### config.mk
export PLATFORM = asap7
export DESIGN_NAME = inst_config_serializer
export DESIGN_NICKNAME = d
export VERILOG_FILES = /design/src/rtl/inst_config_serializer_pkg.sv /design/src/rtl/inst_field_packer.sv /design/src/rtl/inst_config_serializer.sv
export SDC_FILE = /design/constraint.sdc
export NUM_CORES = 1
export LEC_CHECK = 0
export BUFFER_PORTS_ARGS = -buffer_cell BUFx2_ASAP7_75t_R
export CAP_MARGIN = 20
export CORE_MARGIN = 3
export CORE_UTILIZATION = 55
export CORNER = BC
export CTS_CLUSTER_SIZE = 40
export DETAILED_ROUTE_END_ITERATION = 16
export PLACE_DENSITY_LB_ADDON = 0.2
export SYNTH_ARGS = -nofsm -noshare
export SYNTH_HDL_FRONTEND = slang
export SYNTH_SLANG_ARGS = --single-unit
### constraint.sdc
# times in ps, capacitances in fF
create_clock -name clk -period 232 [get_ports clk]
set_input_delay 34.8 -clock clk [delete_from_list [all_inputs] [get_ports clk]]
set_output_delay 34.8 -clock clk [all_outputs]
set_load 5 [all_outputs]
### src/rtl/inst_config_serializer_pkg.sv
// Shared instruction-word and config-frame layout for the CGRA instruction path.
// The PE-side field decoder uses the same constants, so both sides agree on bit positions.
package inst_config_serializer_pkg;

  localparam int INST_SIZE = 32;

  localparam int OP_MSB   = 31;
  localparam int OP_LSB   = 26;
  localparam int IMM_MSB  = 25;
  localparam int IMM_LSB  = 12;
  localparam int ARG0_MSB = 11;
  localparam int ARG0_LSB = 9;
  localparam int ARG1_MSB = 8;
  localparam int ARG1_LSB = 6;
  localparam int ARG2_MSB = 5;
  localparam int ARG2_LSB = 3;
  localparam int ARG3_MSB = 2;
  localparam int ARG3_LSB = 0;

  localparam int HDR_W        = 16;
  localparam int HDR_LAST_BIT = 15;
  localparam int HDR_PE_MSB   = 14;
  localparam int HDR_PE_LSB   = 9;
  localparam int HDR_SLOT_MSB = 8;
  localparam int HDR_SLOT_LSB = 5;

  localparam int FRAME_W = HDR_W + INST_SIZE;

  typedef enum logic {
    IDLE = 1'b0,
    SEND = 1'b1
  } state_t;

  // Low header bits stay zero; they are reserved for the loader.
  function automatic logic [HDR_W-1:0] pack_header(
    input logic                             last,
    input logic [HDR_PE_MSB-HDR_PE_LSB:0]   pe_id,
    input logic [HDR_SLOT_MSB-HDR_SLOT_LSB:0] slot
  );
    logic [HDR_W-1:0] hdr;
    hdr = '0;
    hdr[HDR_LAST_BIT]              = last;
    hdr[HDR_PE_MSB:HDR_PE_LSB]     = pe_id;
    hdr[HDR_SLOT_MSB:HDR_SLOT_LSB] = slot;
    return hdr;
  endfunction

endpackage

### src/rtl/inst_field_packer.sv
// Combinational packer: decoded instruction fields in, one instruction word out.
// Exact inverse of the PE-side field decoder.
module inst_field_packer
  import inst_config_serializer_pkg::*;
(
  input  logic [OP_MSB-OP_LSB:0]     i_op,
  input  logic [IMM_MSB-IMM_LSB:0]   i_imm,
  input  logic [ARG0_MSB-ARG0_LSB:0] i_arg0,
  input  logic [ARG1_MSB-ARG1_LSB:0] i_arg1,
  input  logic [ARG2_MSB-ARG2_LSB:0] i_arg2,
  input  logic [ARG3_MSB-ARG3_LSB:0] i_arg3,
  output logic [INST_SIZE-1:0]       o_inst
);

  always_comb begin
    o_inst = '0;
    o_inst[OP_MSB:OP_LSB]     = i_op;
    o_inst[IMM_MSB:IMM_LSB]   = i_imm;
    o_inst[ARG0_MSB:ARG0_LSB] = i_arg0;
    o_inst[ARG1_MSB:ARG1_LSB] = i_arg1;
    o_inst[ARG2_MSB:ARG2_LSB] = i_arg2;
    o_inst[ARG3_MSB:ARG3_LSB] = i_arg3;
  end

endmodule

### src/rtl/inst_config_serializer.sv
// Packs an instruction tuple, prefixes a routing header and streams the 48-bit frame
// MSB-first over a CFG_W-wide valid/ready config bus with back-to-back frame support.
module inst_config_serializer #(
  parameter int INST_SIZE = 32,
  parameter int CFG_W     = 8,
  parameter int PE_ID_W   = 6,
  parameter int SLOT_W    = 4
) (
  input  logic               clk,
  input  logic               rst,
  input  logic               in_valid,
  output logic               in_ready,
  input  logic [5:0]         op,
  input  logic [13:0]        imm,
  input  logic [2:0]         arg0,
  input  logic [2:0]         arg1,
  input  logic [2:0]         arg2,
  input  logic [2:0]         arg3,
  input  logic [PE_ID_W-1:0] pe_id,
  input  logic [SLOT_W-1:0]  slot,
  input  logic               last,
  output logic               cfg_valid,
  input  logic               cfg_ready,
  output logic [CFG_W-1:0]   cfg_data,
  output logic               cfg_sof,
  output logic               cfg_eof,
  output logic               prog_done,
  output logic [7:0]         inst_count
);

  import inst_config_serializer_pkg::*;

  localparam int BEATS = FRAME_W / CFG_W;
  localparam int CNT_W = $clog2(BEATS);
  localparam logic [CNT_W-1:0] LAST_BEAT = CNT_W'(BEATS - 1);

  state_t             r_state;
  logic [FRAME_W-1:0] r_shreg;
  logic [CNT_W-1:0]   r_beat_cnt;
  logic               r_last;
  logic [7:0]         r_inst_count;
  logic               r_prog_done;

  logic [INST_SIZE-1:0] w_inst;
  logic [FRAME_W-1:0]   w_frame;
  logic                 w_send;
  logic                 w_at_eof;
  logic                 w_beat_hs;
  logic                 w_frame_done;
  logic                 w_accept;

  inst_field_packer u_packer (
    .i_op   (op),
    .i_imm  (imm),
    .i_arg0 (arg0),
    .i_arg1 (arg1),
    .i_arg2 (arg2),
    .i_arg3 (arg3),
    .o_inst (w_inst)
  );

  assign w_frame      = {pack_header(last, pe_id, slot), w_inst};
  assign w_send       = (r_state == SEND);
  assign w_at_eof     = w_send && (r_beat_cnt == LAST_BEAT);
  assign w_beat_hs    = w_send && cfg_ready;
  assign w_frame_done = w_at_eof && cfg_ready;
  // Accepting on the eof handshake keeps the bus busy every cycle across frames.
  assign in_ready     = (r_state == IDLE) || w_frame_done;
  assign w_accept     = in_valid && in_ready;

  always_ff @(posedge clk) begin
    if (rst) begin
      r_state      <= IDLE;
      r_shreg      <= '0;
      r_beat_cnt   <= '0;
      r_last       <= 1'b0;
      r_inst_count <= 8'd0;
      r_prog_done  <= 1'b0;
    end else begin
      r_prog_done <= 1'b0;
      if (w_frame_done) begin
        if (r_last) begin
          r_inst_count <= 8'd0;
          r_prog_done  <= 1'b1;
        end else if (r_inst_count != 8'hFF) begin
          r_inst_count <= r_inst_count + 8'd1;
        end
      end

      if (w_accept) begin
        r_state    <= SEND;
        r_shreg    <= w_frame;
        r_beat_cnt <= '0;
        r_last     <= last;
      end else if (w_beat_hs) begin
        // After the final shift the register is all zero, so cfg_data reads 0 in IDLE.
        r_shreg    <= r_shreg << CFG_W;
        r_beat_cnt <= r_beat_cnt + CNT_W'(1);
        if (w_frame_done) begin
          r_state <= IDLE;
        end
      end
    end
  end

  assign cfg_valid  = w_send;
  assign cfg_data   = r_shreg[FRAME_W-1 -: CFG_W];
  assign cfg_sof    = w_send && (r_beat_cnt == '0);
  assign cfg_eof    = w_at_eof;
  assign prog_done  = r_prog_done;
  assign inst_count = r_inst_count;

endmodule

======== Word-level counts from Yosys, hierarchy flattened ========
Index checks and enable logic that the tools add are counted.
word-level totals
  register bits ........................... 62
  bits of input ports ..................... 47
  output and inout bits ................... 21
cells by class
  add/subtract/negate cells ............... 2
  equality and inequality tests ........... 2
  mux-type cells .......................... 8
  reduce and logical (&&, ||, !) cells .... 14
  bitwise gates (word level) .............. 2
operator list
  operator                                                        number
  48-bit two-way mux                                              2
  8-bit two-way mux                                               2
  8-bit by 1-bit adder with 8-bit output (second input constant)  1
  8-bit inequality test (second input constant)                   1
  2-bit nonzero test                                              3
  1-bit logical AND                                               5
  1-bit two-way mux                                               4
  2-bit AND reduction                                             2
  2-bit OR reduction                                              2
  3-bit by 1-bit adder with 3-bit output (second input constant)  1
  3-bit equality test (second input constant)                     1
  3-bit zero test                                                 1
  1-bit NOT                                                       2
  1-bit logical OR                                                1

======== Logic depth before layout (Yosys ltp) ========
Gate-level depths: netlist of run 1.
  depth after elaboration ................. 7
  depth in mapped cells ................... 7
  depth with buffers taken out ............ 4

======== Cells and area by module ========
Synthesis of run 1 repeated with hierarchy kept, for this count alone.
unflattened totals
  cell total of the unflattened synthesis .. 356
  area total of the unflattened synthesis .. 44.207 µm²
modules (own cells, without submodules)
  module                  cells an instance  sequential area each (µm²)  times used  area an instance (µm²)
  inst_config_serializer  324                18.079                      1           41.874
  inst_field_packer       32                 0.000                       1           2.333

======== Worst setup path after synthesis of run 1 ========
No wires, ideal clock.
  kind .................................... reg2reg
  start point ............................. reg r_inst_count[0], in the netlist inst_count[0]
  end point ............................... reg r_inst_count[1], in the netlist inst_count[1]
  required time ........................... 216.8 ps
  path buffers ............................ 1
  period minus slack after synthesis ...... 180.1 ps
  data arrival time ....................... 164.9 ps
  cell stages (with the launch flop) ...... 6
  setup time .............................. 15.2 ps
  slack ................................... 51.9 ps
  cell sequence ........................... DFFHQNx1 -> BUFx6f -> OR4x2 -> OR5x1 -> OA22x2 -> NAND2x2
on the way
  word-level cells in the longest chain between the ends .. 3
RTL lines
  item                                                                                    line                                                        text
  start: declaration                                                                      inst_config_serializer.sv:41                                logic [7:0] r_inst_count;
  start signal: assignment                                                                inst_config_serializer.sv:86                                r_inst_count <= r_inst_count + 8'd1;
  8-bit by 1-bit adder with 8-bit output / 8-bit inequality test (equally long branches)  inst_config_serializer.sv:86, inst_config_serializer.sv:85
  8-bit two-way mux / 2-bit nonzero test (equally long branches)                          n/a
  8-bit two-way mux / 2-bit AND reduction (equally long branches)                         n/a
Parallel ways exist; a longest one is shown, timed or not. The select of a mux whose other input is x is not followed.
A chain may end at the register's enable or synchronous reset.

======== Worst setup path in the final report of run 1 ========
  start point ............................. reg r_beat_cnt[0]
  end point ............................... out in_ready
on the way
  word-level cells in the longest chain between the ends .. 4
RTL lines
  item                      line                          text
  start: declaration        inst_config_serializer.sv:39  logic [CNT_W-1:0] r_beat_cnt;
  start signal: assignment  inst_config_serializer.sv:98  r_beat_cnt <= r_beat_cnt + CNT_W'(1);
  3-bit equality test       inst_config_serializer.sv:64  assign w_at_eof = w_send && (r_beat_cnt == LAST_BEAT);
  1-bit logical AND         inst_config_serializer.sv:64
  1-bit logical AND         inst_config_serializer.sv:66  assign w_frame_done = w_at_eof && cfg_ready;
  1-bit logical OR          inst_config_serializer.sv:68  assign in_ready = (r_state == IDLE) || w_frame_done;
  end: declaration          inst_config_serializer.sv:12  output logic in_ready,
Every way passes these cells.

==> results of run 1 <==
-- worst max path at each step --
stage / start / to / slack [ps] / depth (start not counted)
floorplan: inst_count[0]$_SDFFE_PP0P_ / inst_count[1]$_SDFFE_PP0P_ / 52 / 5
global placement: cfg_ready / r_shreg[36]$_SDFFE_PP0P_ / 29 / 6
detailed placement: cfg_ready / r_shreg[35]$_SDFFE_PP0P_ / 28 / 6
CTS: r_beat_cnt[0]$_SDFFE_PP0P_ / in_ready / 0.9 / 3
global route: r_beat_cnt[0]$_SDFFE_PP0P_ / in_ready / 8 / 3
finish: r_beat_cnt[0]$_SDFFE_PP0P_ / in_ready / 14 / 3
-- flip-flops by register name (all words and copies together) (netlist names) --
signal / cells
prog_done: 1
r_last: 1
r_shreg: 48
r_beat_cnt: 3
inst_count: 8
cfg_valid: 1
-- repair_timing --
item | 4_1_cts | 5_1_grt
gates resized for setup | 1 | 1
endpoints found under the setup margin | 1 | 1
endpoints found under the hold margin | 8 | 0
pin swaps | 0 | 1
hold buffers | 8 | 0
setup buffers | 0 | 1
-- metal layers --
metal  track usage [%]  share of wire, %  up-vias
M2                10.4                36     1587
M1                   -                 -     1255
M4                3.31                13       59
M7                   0                 0        -
M6                   0                 0        0
M5                3.14               9.4        0
M3                8.11                42      164
-- final cells by class --
cell class / count / area (um2)
fill: 396 / 23.3
clock inverter: 1 / 0.0729
timing repair buffer: 83 / 6.28
sequential: 62 / 18.1
multi-input combinational: 161 / 18.7
clock buffer: 14 / 1.75
tap: 62 / 1.81
inverter: 73 / 3.27
-- metrics by stage --
stage	utilization, %	setup WS, ps	cells	area [um2]	power [W]
6_report	68.2	13.9	456	50.0	0.000920
5_1_grt	68.2	8.43	456	50.0	0.000946
4_1_cts	68.1	0.905	455	49.9	0.000924
3_5_place_dp	64.8	28.4	432	47.4	0.000603
3_3_place_gp	64.8	28.9	432	47.4	0.000602
2_1_floorplan	-	51.9	327	42.6	0.000576
-- power by group --
part           switching [W]  leakage [nW]  total (W)  internal (W)
sequential         0.0000204          10.1   0.000456      0.000435
clock               0.000146          1.48   0.000330      0.000184
combinational      0.0000739          15.1   0.000134     0.0000599
total               0.000240          26.7   0.000920      0.000680
-- critical path, delay by kind of cell (launching register included) --
| family | cells | cell delay [ps] |
|---|---|---|
| buffers and inverters | 1 | 22 |
| DFF | 1 | 54 |
| and+or+nand+nor | 2 | 60 |
-- kinds of logic after synthesis --
logic type	share of synthesized area, %
buf+inv	13.7
compound gates	30.2
flops	42.4
simple gates	13.3
xor+xnor	0.376
-- cell usage after synthesis, types with 3 or more instances --
| library cell | instances |
|---|---|
| AND4x1 | 4 |
| DFFHQNx1 | 62 |
| AO221x1 | 33 |
| AOI21x1 | 36 |
| NOR2x1 | 5 |
| NAND2x1 | 16 |
| BUFx2 | 25 |
| OA21x2 | 3 |
| INVx1 | 70 |
| OR4x1 | 3 |
| BUFx6f | 4 |
| OR3x1 | 10 |
| AND3x1 | 5 |
| OA211x2 | 9 |
| AND2x2 | 5 |
| OR2x2 | 3 |
| OR5x1 | 4 |
| AO32x1 | 9 |
==> summary.txt, run 1 <==
Outcome
  – Status: complete, no violations

Detailed routing
  – Avg WL per Cell: 1.97 um
  – TritonRoute pass-1 iters: 4
  – Routed vias/inst: 6.72
  – Routed WL: 898 um
  – Via count: 3,065
  – M4 Routed Length: 116 um
  – Number of nets with antenna violations after routing: 0
  – DRT M2 WL: 324 um
  – Initial drt markers: 128
  – DRC errors left: 0
  – M3 routed WL: 373 um

Global routing
  – First-pass GRT wire length: 1410 um
  – Vias in the first global route: 2,835
  – Largest net degree at the start of global routing: 38
  – Gr usage total: 5.02%
  – Grt total ovfl: 0

Clocking
  – CTS tree: done
  – TritonCTS Buffers: 9
  – Worst skew pair latency: 45 ps
  – H-tree Lvls: 3
  – Clock root buffer: BUFx2
  – TritonCTS Sinks: 62
  – Clock Pin Slew Worst Setup and Hold Paths: 25 ps
  – CTS Buffer Depth: 2

Synth
  – Netlist Area Pre-Place: 42.6 um2
  – Synth async-reset ratio: 0%
  – Sequential element share of the synthesized area: 42.4%
  – Ranking of synthesized cells by area: DFFHQNx1 42%, AO221x1 11%, AOI21x1 9.9%
  – Count of different cell masters after synthesis: 31
  – Synthesis warning total: 1
  – Syn Area/Cell: 0.130 um2
  – Synth Flop Type: DFFHQNx1
  – Flops & latches, synth: 62
  – Share of the synthesized area in the top cell type: 42.4%
  – Area leader, netlist: DFFHQNx1
  – Post-Syn Nets: 374
  – Cell count after synthesis: 327

Die
  – Die area: 219 um2
  – Die W: 14.8 um
  – Rows: 31
  – Die height: 14.8 um
  – IO Count: 68
  – Starting Density: 58.2%
  – Area of the core: 73.2 um2

Timing
  – Final Max Tran Viols: 0
  – Post-route minimum period: 218 ps
  – Clk_skew: 4.46 ps
  – Period utilization: 94.0%
  – Post-Route Setup TNS: 0 ps
  – Max Fclk: 4590 MHz
  – Worst Max-Slew Pin Slew: 75.4 ps
  – Setup violators final: 0
  – Hold WS: 5.28 ps
  – RSZ-0062 raised after global routing: false
  – Final hold vios: 0
  – Normalized max-slew margin: 76.4%

Power and ir drop
  – Worst vdd ir: 5.62 mV
  – Leak: 26.7 nW
  – PD cells: 18,400 nW/um2

Setup path
  – Slowest CP cell: DFFHQNx2
  – Critical path, cell by cell: OR5x2, NAND2x1, BUFx2
  – R2r setup slk: 29 ps
  – Crit. End Element: output pin
  – Worst reg2reg path endpoint: r_shreg[4]$_SDFFE_PP0P_
  – Crit start category: flip-flop
  – Max incr delay on CP: 54 ps
  – CP arrival: 183 ps
  – Crit path kind: flip-flop to output pin
  – Critical R2R Launch: r_beat_cnt[2]$_SDFFE_PP0P_
  – FF-to-FF path depth: 5
  – Crit path max fanout: 6
  – Required time of the critical path: 197 ps

Worst hold path
  – Worst min path class: input port to flip-flop
  – HP Start: in_valid
  – Hold path depth: 3
  – Worst Hold Path EP: cfg_valid$_SDFFE_PP0P_

Layout
  – Area Growth Syn to Fin: 17.3%
  – Share of layout cells above drive strength 1: 32.7%
  – Most frequent cells in the layout: 85 x BUFx2, 70 x INVx1, 61 x DFFHQNx1
  – Final net count: 437
  – Most common cell after layout, fill and taps aside: BUFx2
  – Diodes inserted: 0

Flow run
  – Max-cap violations: 0

Place
  – IO Port Bufs: 67
  – Dpl hpwl: 676 um
  – Final GP Congestion: 0.548
Power figures use the tool's default switching activity.
==> run 2, diff against run 1 <==
CORE_ASPECT_RATIO = 0.6   (was not set)
==> summary.txt, run 2 (synthesis gave the netlist of run 1 again) <==
Timing
  – Setup violators final: 0 (unchanged)
  – Final Max Tran Viols: 0 (unchanged)
  – Clk_skew: 3.49 ps (was 4.46 ps)
  – Period utilization: 93.4% (was 94.0%)
  – Max Fclk: 4610 MHz (was 4590 MHz)
  – Post-route minimum period: 217 ps (was 218 ps)
  – Setup ws final: 15.2 ps (was 13.9 ps)
  – Final hold vios: 0 (unchanged)
  – Hold WS: 5.63 ps (was 5.28 ps)
  – Normalized max-slew margin: 78.5% (was 76.4%)
  – Worst Max-Slew Pin Slew: 68.9 ps (was 75.4 ps)
  – RSZ-0062 raised after global routing: false (unchanged)
  – Post-Route Setup TNS: 0 ps (unchanged)

Power and ir drop
  – Worst vdd ir: 8.82 mV (was 5.62 mV)
  – Pwr Total: 0.00100 W (was 0.000920 W)
  – Leak: 27.2 nW (was 26.7 nW)
  – PD cells: 20,000 nW/um2 (was 18,400 nW/um2)

Layout
  – Most common cell after layout, fill and taps aside: BUFx2 (unchanged)
  – Share of layout cells above drive strength 1: 32.7% (about the same)
  – Diodes inserted: 0 (unchanged)
  – Most frequent cells in the layout: 75 x BUFx2, 70 x INVx1, 62 x DFFHQNx1 (was 85 x BUFx2, 70 x INVx1, 61 x DFFHQNx1)
  – Area Growth Syn to Fin: 17.7% (was 17.3%)
  – Area of the multi-input gates: 18.7 um2 (unchanged)
  – Most flops, register: r_shreg (unchanged)
  – Final net count: 437 (unchanged)
  – Register area: 18.1 um2 (about the same)
  – Max FFs per register: 48 (unchanged)
  – Final cell count without fillers: 443 (was 456)
  – Filler Cell Count: 402 (was 396)

Die
  – Die height: 12.8 um (was 14.8 um)
  – Area of the core: 73.1 um2 (was 73.2 um2)
  – Die W: 17.4 um (was 14.8 um)
  – IO Count: 68 (unchanged)
  – Die area: 223 um2 (was 219 um2)
  – Starting Density: 58.3% (was 58.2%)
  – Rows: 24 (was 31)

Clocking
  – TritonCTS Buffers: 9 (unchanged)
  – Clock root buffer: BUFx4 (was BUFx2)
  – H-tree Lvls: 3 (unchanged)
  – Worst skew pair latency: 47 ps (was 45 ps)
  – CTS Buffer Depth: 2 (unchanged)
  – Clock Pin Slew Worst Setup and Hold Paths: 17 ps (was 25 ps)
  – CTS tree: done (unchanged)
  – TritonCTS Sinks: 62 (unchanged)

Setup path
  – Critical R2R Launch: r_beat_cnt[2]$_SDFFE_PP0P_ (unchanged)
  – CP arrival: 182 ps (was 183 ps)
  – Crit path max fanout: 6 (unchanged)
  – Crit. End Element: output pin (unchanged)
  – Required time of the critical path: 197 ps (about the same)
  – Crit. Startpoint: r_beat_cnt[0]$_SDFFE_PP0P_ (unchanged)
  – Crit path kind: flip-flop to output pin (unchanged)
  – Crit start category: flip-flop (unchanged)

Global routing
  – Largest net degree at the start of global routing: 38 (unchanged)
  – Vias in the first global route: 2,893 (was 2,835)
  – Grt total ovfl: 0 (unchanged)
  – First-pass GRT wire length: 1470 um (was 1410 um)
  – Gr usage total: 5.19% (was 5.02%)

Detailed routing
  – TritonRoute pass-1 iters: 4 (unchanged)
  – Initial drt markers: 144 (was 128)
  – Avg WL per Cell: 2.12 um (was 1.97 um)
  – DRC errors left: 0 (unchanged)
  – Number of nets with antenna violations after routing: 0 (unchanged)
  – Via count: 3,147 (was 3,065)
  – Routed vias/inst: 7.10 (was 6.72)
  – Routed WL: 937 um (was 898 um)

Outcome
  – Status: complete, no violations (unchanged)

Place
  – Dpl cells: 418 (was 432)
  – IO Port Bufs: 67 (unchanged)
  – Final GP Congestion: 0.528 (was 0.548)
  – Post-place setup slack: 29.8 ps (was 28.4 ps)
  – Dpl hpwl: 707 um (was 676 um)

Flow run
  – Max-cap violations: 0 (unchanged)

Worst hold path
  – Worst min path class: input port to flip-flop (unchanged)
  – HP Start: in_valid (unchanged)
## run 2: metal layers
layer  GRT usage, %  up-vias  routed length, um
M7                0        -                  0
M6                0        0                  0
M5             2.83        0                 73
M4             3.71       63                146
M3             7.87      214                361
M2             11.4     1614                356
M1                -     1256                  -
## run 2: per-stage QoR
step / utilization [%] / instance area, um2
after floorplan: - / 42.6
after global placement: 64.4 / 47.1
after detailed placement: 64.4 / 47.1
after CTS: 68.5 / 50.1
after global routing: 68.5 / 50.1
final: 68.5 / 50.1
## run 2: path summary, 6_finish.rpt
check                                   to  slack (ps)  cells past startpoint
setup / recovery                  in_ready          15                      3
hold / removal      cfg_valid$_SDFFE_PP0P_           6                      3
setup reg to reg   r_shreg[2]$_SDFFE_PP0P_          34                      5
hold reg to reg   r_shreg[25]$_SDFFE_PP0P_          33                      1
## run 2: what timing repair did
item / in CTS / in global routing
hold buffers: 8 / 0
setup endpoints to repair: 1 / 0
setup buffers: 1 / 0
resized for setup: 1 / 0
hold endpoints to repair: 8 / 0
## run 2: final cells by class
class / instances / area share, %
Inverter: 73 / 6.52
Clock inverter: 2 / 0.349
Sequential cell: 62 / 36.1
Tap cell: 48 / 2.79
Multi-Input combinational cell: 161 / 37.3
Timing Repair Buffer: 83 / 12.7
Clock buffer: 14 / 4.33
## run 2: critical path: stages, from the launching register on
cell      delay [ps]
DFFHQNx1          52
OR5x2             46
NAND2x1           13
BUFx2             22
## run 2: report_power, final
part           internal, W  switching (W)  total (W)
logic            0.0000607      0.0000747   0.000135
clock network     0.000252       0.000157   0.000409
registers         0.000437      0.0000207   0.000458
==> run 3, diff against run 2 <==
GPL_TIMING_DRIVEN = 0   (was not set)
==> summary.txt, run 3 (synthesis gave the netlist of run 1 again) <==
Outcome
  – Status: complete, no violations (unchanged)

Clocking
  – Clock Pin Slew Worst Setup and Hold Paths: 16 ps (was 17 ps)
  – CTS tree: done (unchanged)
  – TritonCTS Sinks: 62 (unchanged)
  – CTS Buffer Depth: 2 (unchanged)
  – Clock root buffer: BUFx4 (unchanged)
  – Worst skew pair latency: 46 ps (was 47 ps)
  – H-tree Lvls: 3 (unchanged)
  – TritonCTS Buffers: 9 (unchanged)

Power and ir drop
  – Sw Share: 24.7% (was 25.2%)
  – Seq pwr share: 44.1% (was 45.7%)
  – Cell internal pwr: 0.000784 W (was 0.000750 W)
  – Combinational share of power: 14.0% (was 13.5%)
  – Worst vdd ir: 9.64 mV (was 8.82 mV)
  – Part of the power in the clock network: 41.9% (was 40.8%)
  – PD cells: 20,000 nW/um2 (about the same)
  – Psw: 0.000257 W (was 0.000252 W)
  – Leak: 28.8 nW (was 27.2 nW)

Layout
  – Area Growth Syn to Fin: 22.0% (was 17.7%)
  – Diodes inserted: 0 (unchanged)
  – Final net count: 460 (was 437)
  – Most frequent cells in the layout: 97 x BUFx2, 70 x INVx1, 62 x DFFHQNx1 (was 75 x BUFx2, 70 x INVx1, 62 x DFFHQNx1)
  – Most flops, register: r_shreg (unchanged)
  – Max FFs per register: 48 (unchanged)
  – Most common cell after layout, fill and taps aside: BUFx2 (unchanged)
  – Fin util: 71.1% (was 68.5%)
  – Share of layout cells above drive strength 1: 36.1% (was 32.7%)
  – Design area: 52.0 um2 (was 50.1 um2)
  – Filler Cell Count: 395 (was 402)

Place
  – IO Port Bufs: 65 (was 67)
  – Area after DPL: 48.7 um2 (was 47.1 um2)
  – Final GP Congestion: 0.550 (was 0.528)
  – Dpl hpwl: 788 um (was 707 um)

Detailed routing
  – DRC errors left: 0 (unchanged)
  – Number of nets with antenna violations after routing: 0 (unchanged)
  – Routed vias/inst: 7.09 (was 7.10)
  – Via count: 3,302 (was 3,147)
  – Avg WL per Cell: 2.14 um (was 2.12 um)
  – Initial drt markers: 118 (was 144)
  – TritonRoute pass-1 iters: 4 (unchanged)
  – Routed WL: 999 um (was 937 um)

Die
  – Area of the core: 73.1 um2 (unchanged)
  – Rows: 24 (unchanged)
  – IO Count: 68 (unchanged)
  – Starting Density: 58.3% (unchanged)
  – Die area: 223 um2 (unchanged)
  – Die W: 17.4 um (unchanged)
  – Die height: 12.8 um (unchanged)

Global routing
  – First-pass GRT wire length: 1500 um (was 1470 um)
  – Grt total ovfl: 0 (unchanged)
  – Gr usage total: 5.33% (was 5.19%)
  – Largest net degree at the start of global routing: 12 (was 38)
  – Vias in the first global route: 2,976 (was 2,893)

Setup path
  – Delay-heaviest family, CP: simple AND/OR/NAND/NOR gates (unchanged)
  – Crit path kind: flip-flop to output pin (unchanged)
  – Crit. End Element: output pin (unchanged)
  – Crit start category: flip-flop (unchanged)
  – Critical path, cell by cell: BUFx6f, INVx4, OR5x1, NAND2x1, BUFx3 (was OR5x2, NAND2x1, BUFx2)
  – FF-to-FF path depth: 6 (was 5)
  – WP depth: 5 (was 3)
  – WP buf/inv: 3 (was 1)
  – Required time of the critical path: 197 ps (about the same)
  – Crit path max fanout: 5 (was 6)
  – CP arrival: 184 ps (was 182 ps)
  – Max incr delay on CP: 40 ps (was 52 ps)
  – Slowest CP cell: OR5x1 (was DFFHQNx1)

Worst hold path
  – Hold path depth: 3 (unchanged)
  – Worst min path class: input port to flip-flop (unchanged)

Flow run
  – Max-cap violations: 0 (unchanged)

Timing
  – Post-route minimum period: 219 ps (was 217 ps)
  – Setup violators final: 0 (unchanged)
  – Hold WS: 7.40 ps (was 5.63 ps)
  – Post-Route Setup TNS: 0 ps (unchanged)
  – Max Fclk: 4570 MHz (was 4610 MHz)
  – RSZ-0062 raised after global routing: false (unchanged)
  – Worst Max-Slew Pin Slew: 46.1 ps (was 68.9 ps)
  – Final hold vios: 0 (unchanged)
  – Clk_skew: 2.72 ps (was 3.49 ps)
  – Period utilization: 94.3% (was 93.4%)
  – Final Max Tran Viols: 0 (unchanged)
  – Normalized max-slew margin: 85.6% (was 78.5%)
[run 3: stage by stage]
step                worst slack [ps]  power, W  cells
global route                    6.13   0.00106    466
global placement                38.3  0.000613    440
finish                          13.2   0.00104    466
CTS                             2.31   0.00104    464
detailed placement              36.2  0.000615    440
floorplan                       51.9  0.000576    327
[run 3: power by group through the flow]
stage | logic (W) | registers (W) | clock network, W
final | 0.000146 | 0.000458 | 0.000436
after global routing | 0.000153 | 0.000460 | 0.000449
after CTS | 0.000146 | 0.000459 | 0.000438
after detailed placement | 0.000142 | 0.000472 | 0
after global placement | 0.000141 | 0.000472 | 0
after floorplan | 0.000107 | 0.000469 | 0
[run 3: worst min-delay path, delay by kind of cell]
kind / cells / cell delay, ps
buffers and inverters: 2 / 22
AOI/OAI and AO/OA: 1 / 8
[run 3: layout make-up]
type                       count  area (um2)  area share (%)
buffer                        30        2.43            4.68
clock buffer                  14        2.38            4.57
clock inverter                 2       0.146           0.281
inverter                      73        3.27            6.28
multi-input combinational    161        18.7            35.9
sequential                    62        18.1            34.8
tap                           48        1.40            2.69
timing repair buffer          76        5.60            10.8
[run 3: repair_timing]
item | CTS | global route
endpoints found under the hold margin | 7 | 1
pin swaps | 0 | 1
endpoints found under the setup margin | 1 | 1
hold buffers | 7 | 1
setup buffers | 1 | 2
gates resized for setup | 1 | 0
[run 3: worst paths after layout]
path / from / end / slack (ps)
hold reg to reg: r_shreg[34]$_SDFFE_PP0P_ / r_shreg[42]$_SDFFE_PP0P_ / 34
setup reg to reg: r_beat_cnt[2]$_SDFFE_PP0P_ / r_shreg[16]$_SDFFE_PP0P_ / 31
setup / recovery: r_beat_cnt[1]$_SDFFE_PP0P_ / in_ready / 13
hold / removal: in_valid / cfg_valid$_SDFFE_PP0P_ / 7
[run 3: layer usage]
layer | up-vias | wire, um | GRT usage [%]
M1 | 1302 | - | -
M2 | 1691 | 366 | 11.8
M3 | 255 | 382 | 8.12
M4 | 54 | 173 | 3.76
M5 | 0 | 77 | 2.72
M6 | 0 | 0 | 0
M7 | - | 0 | 0
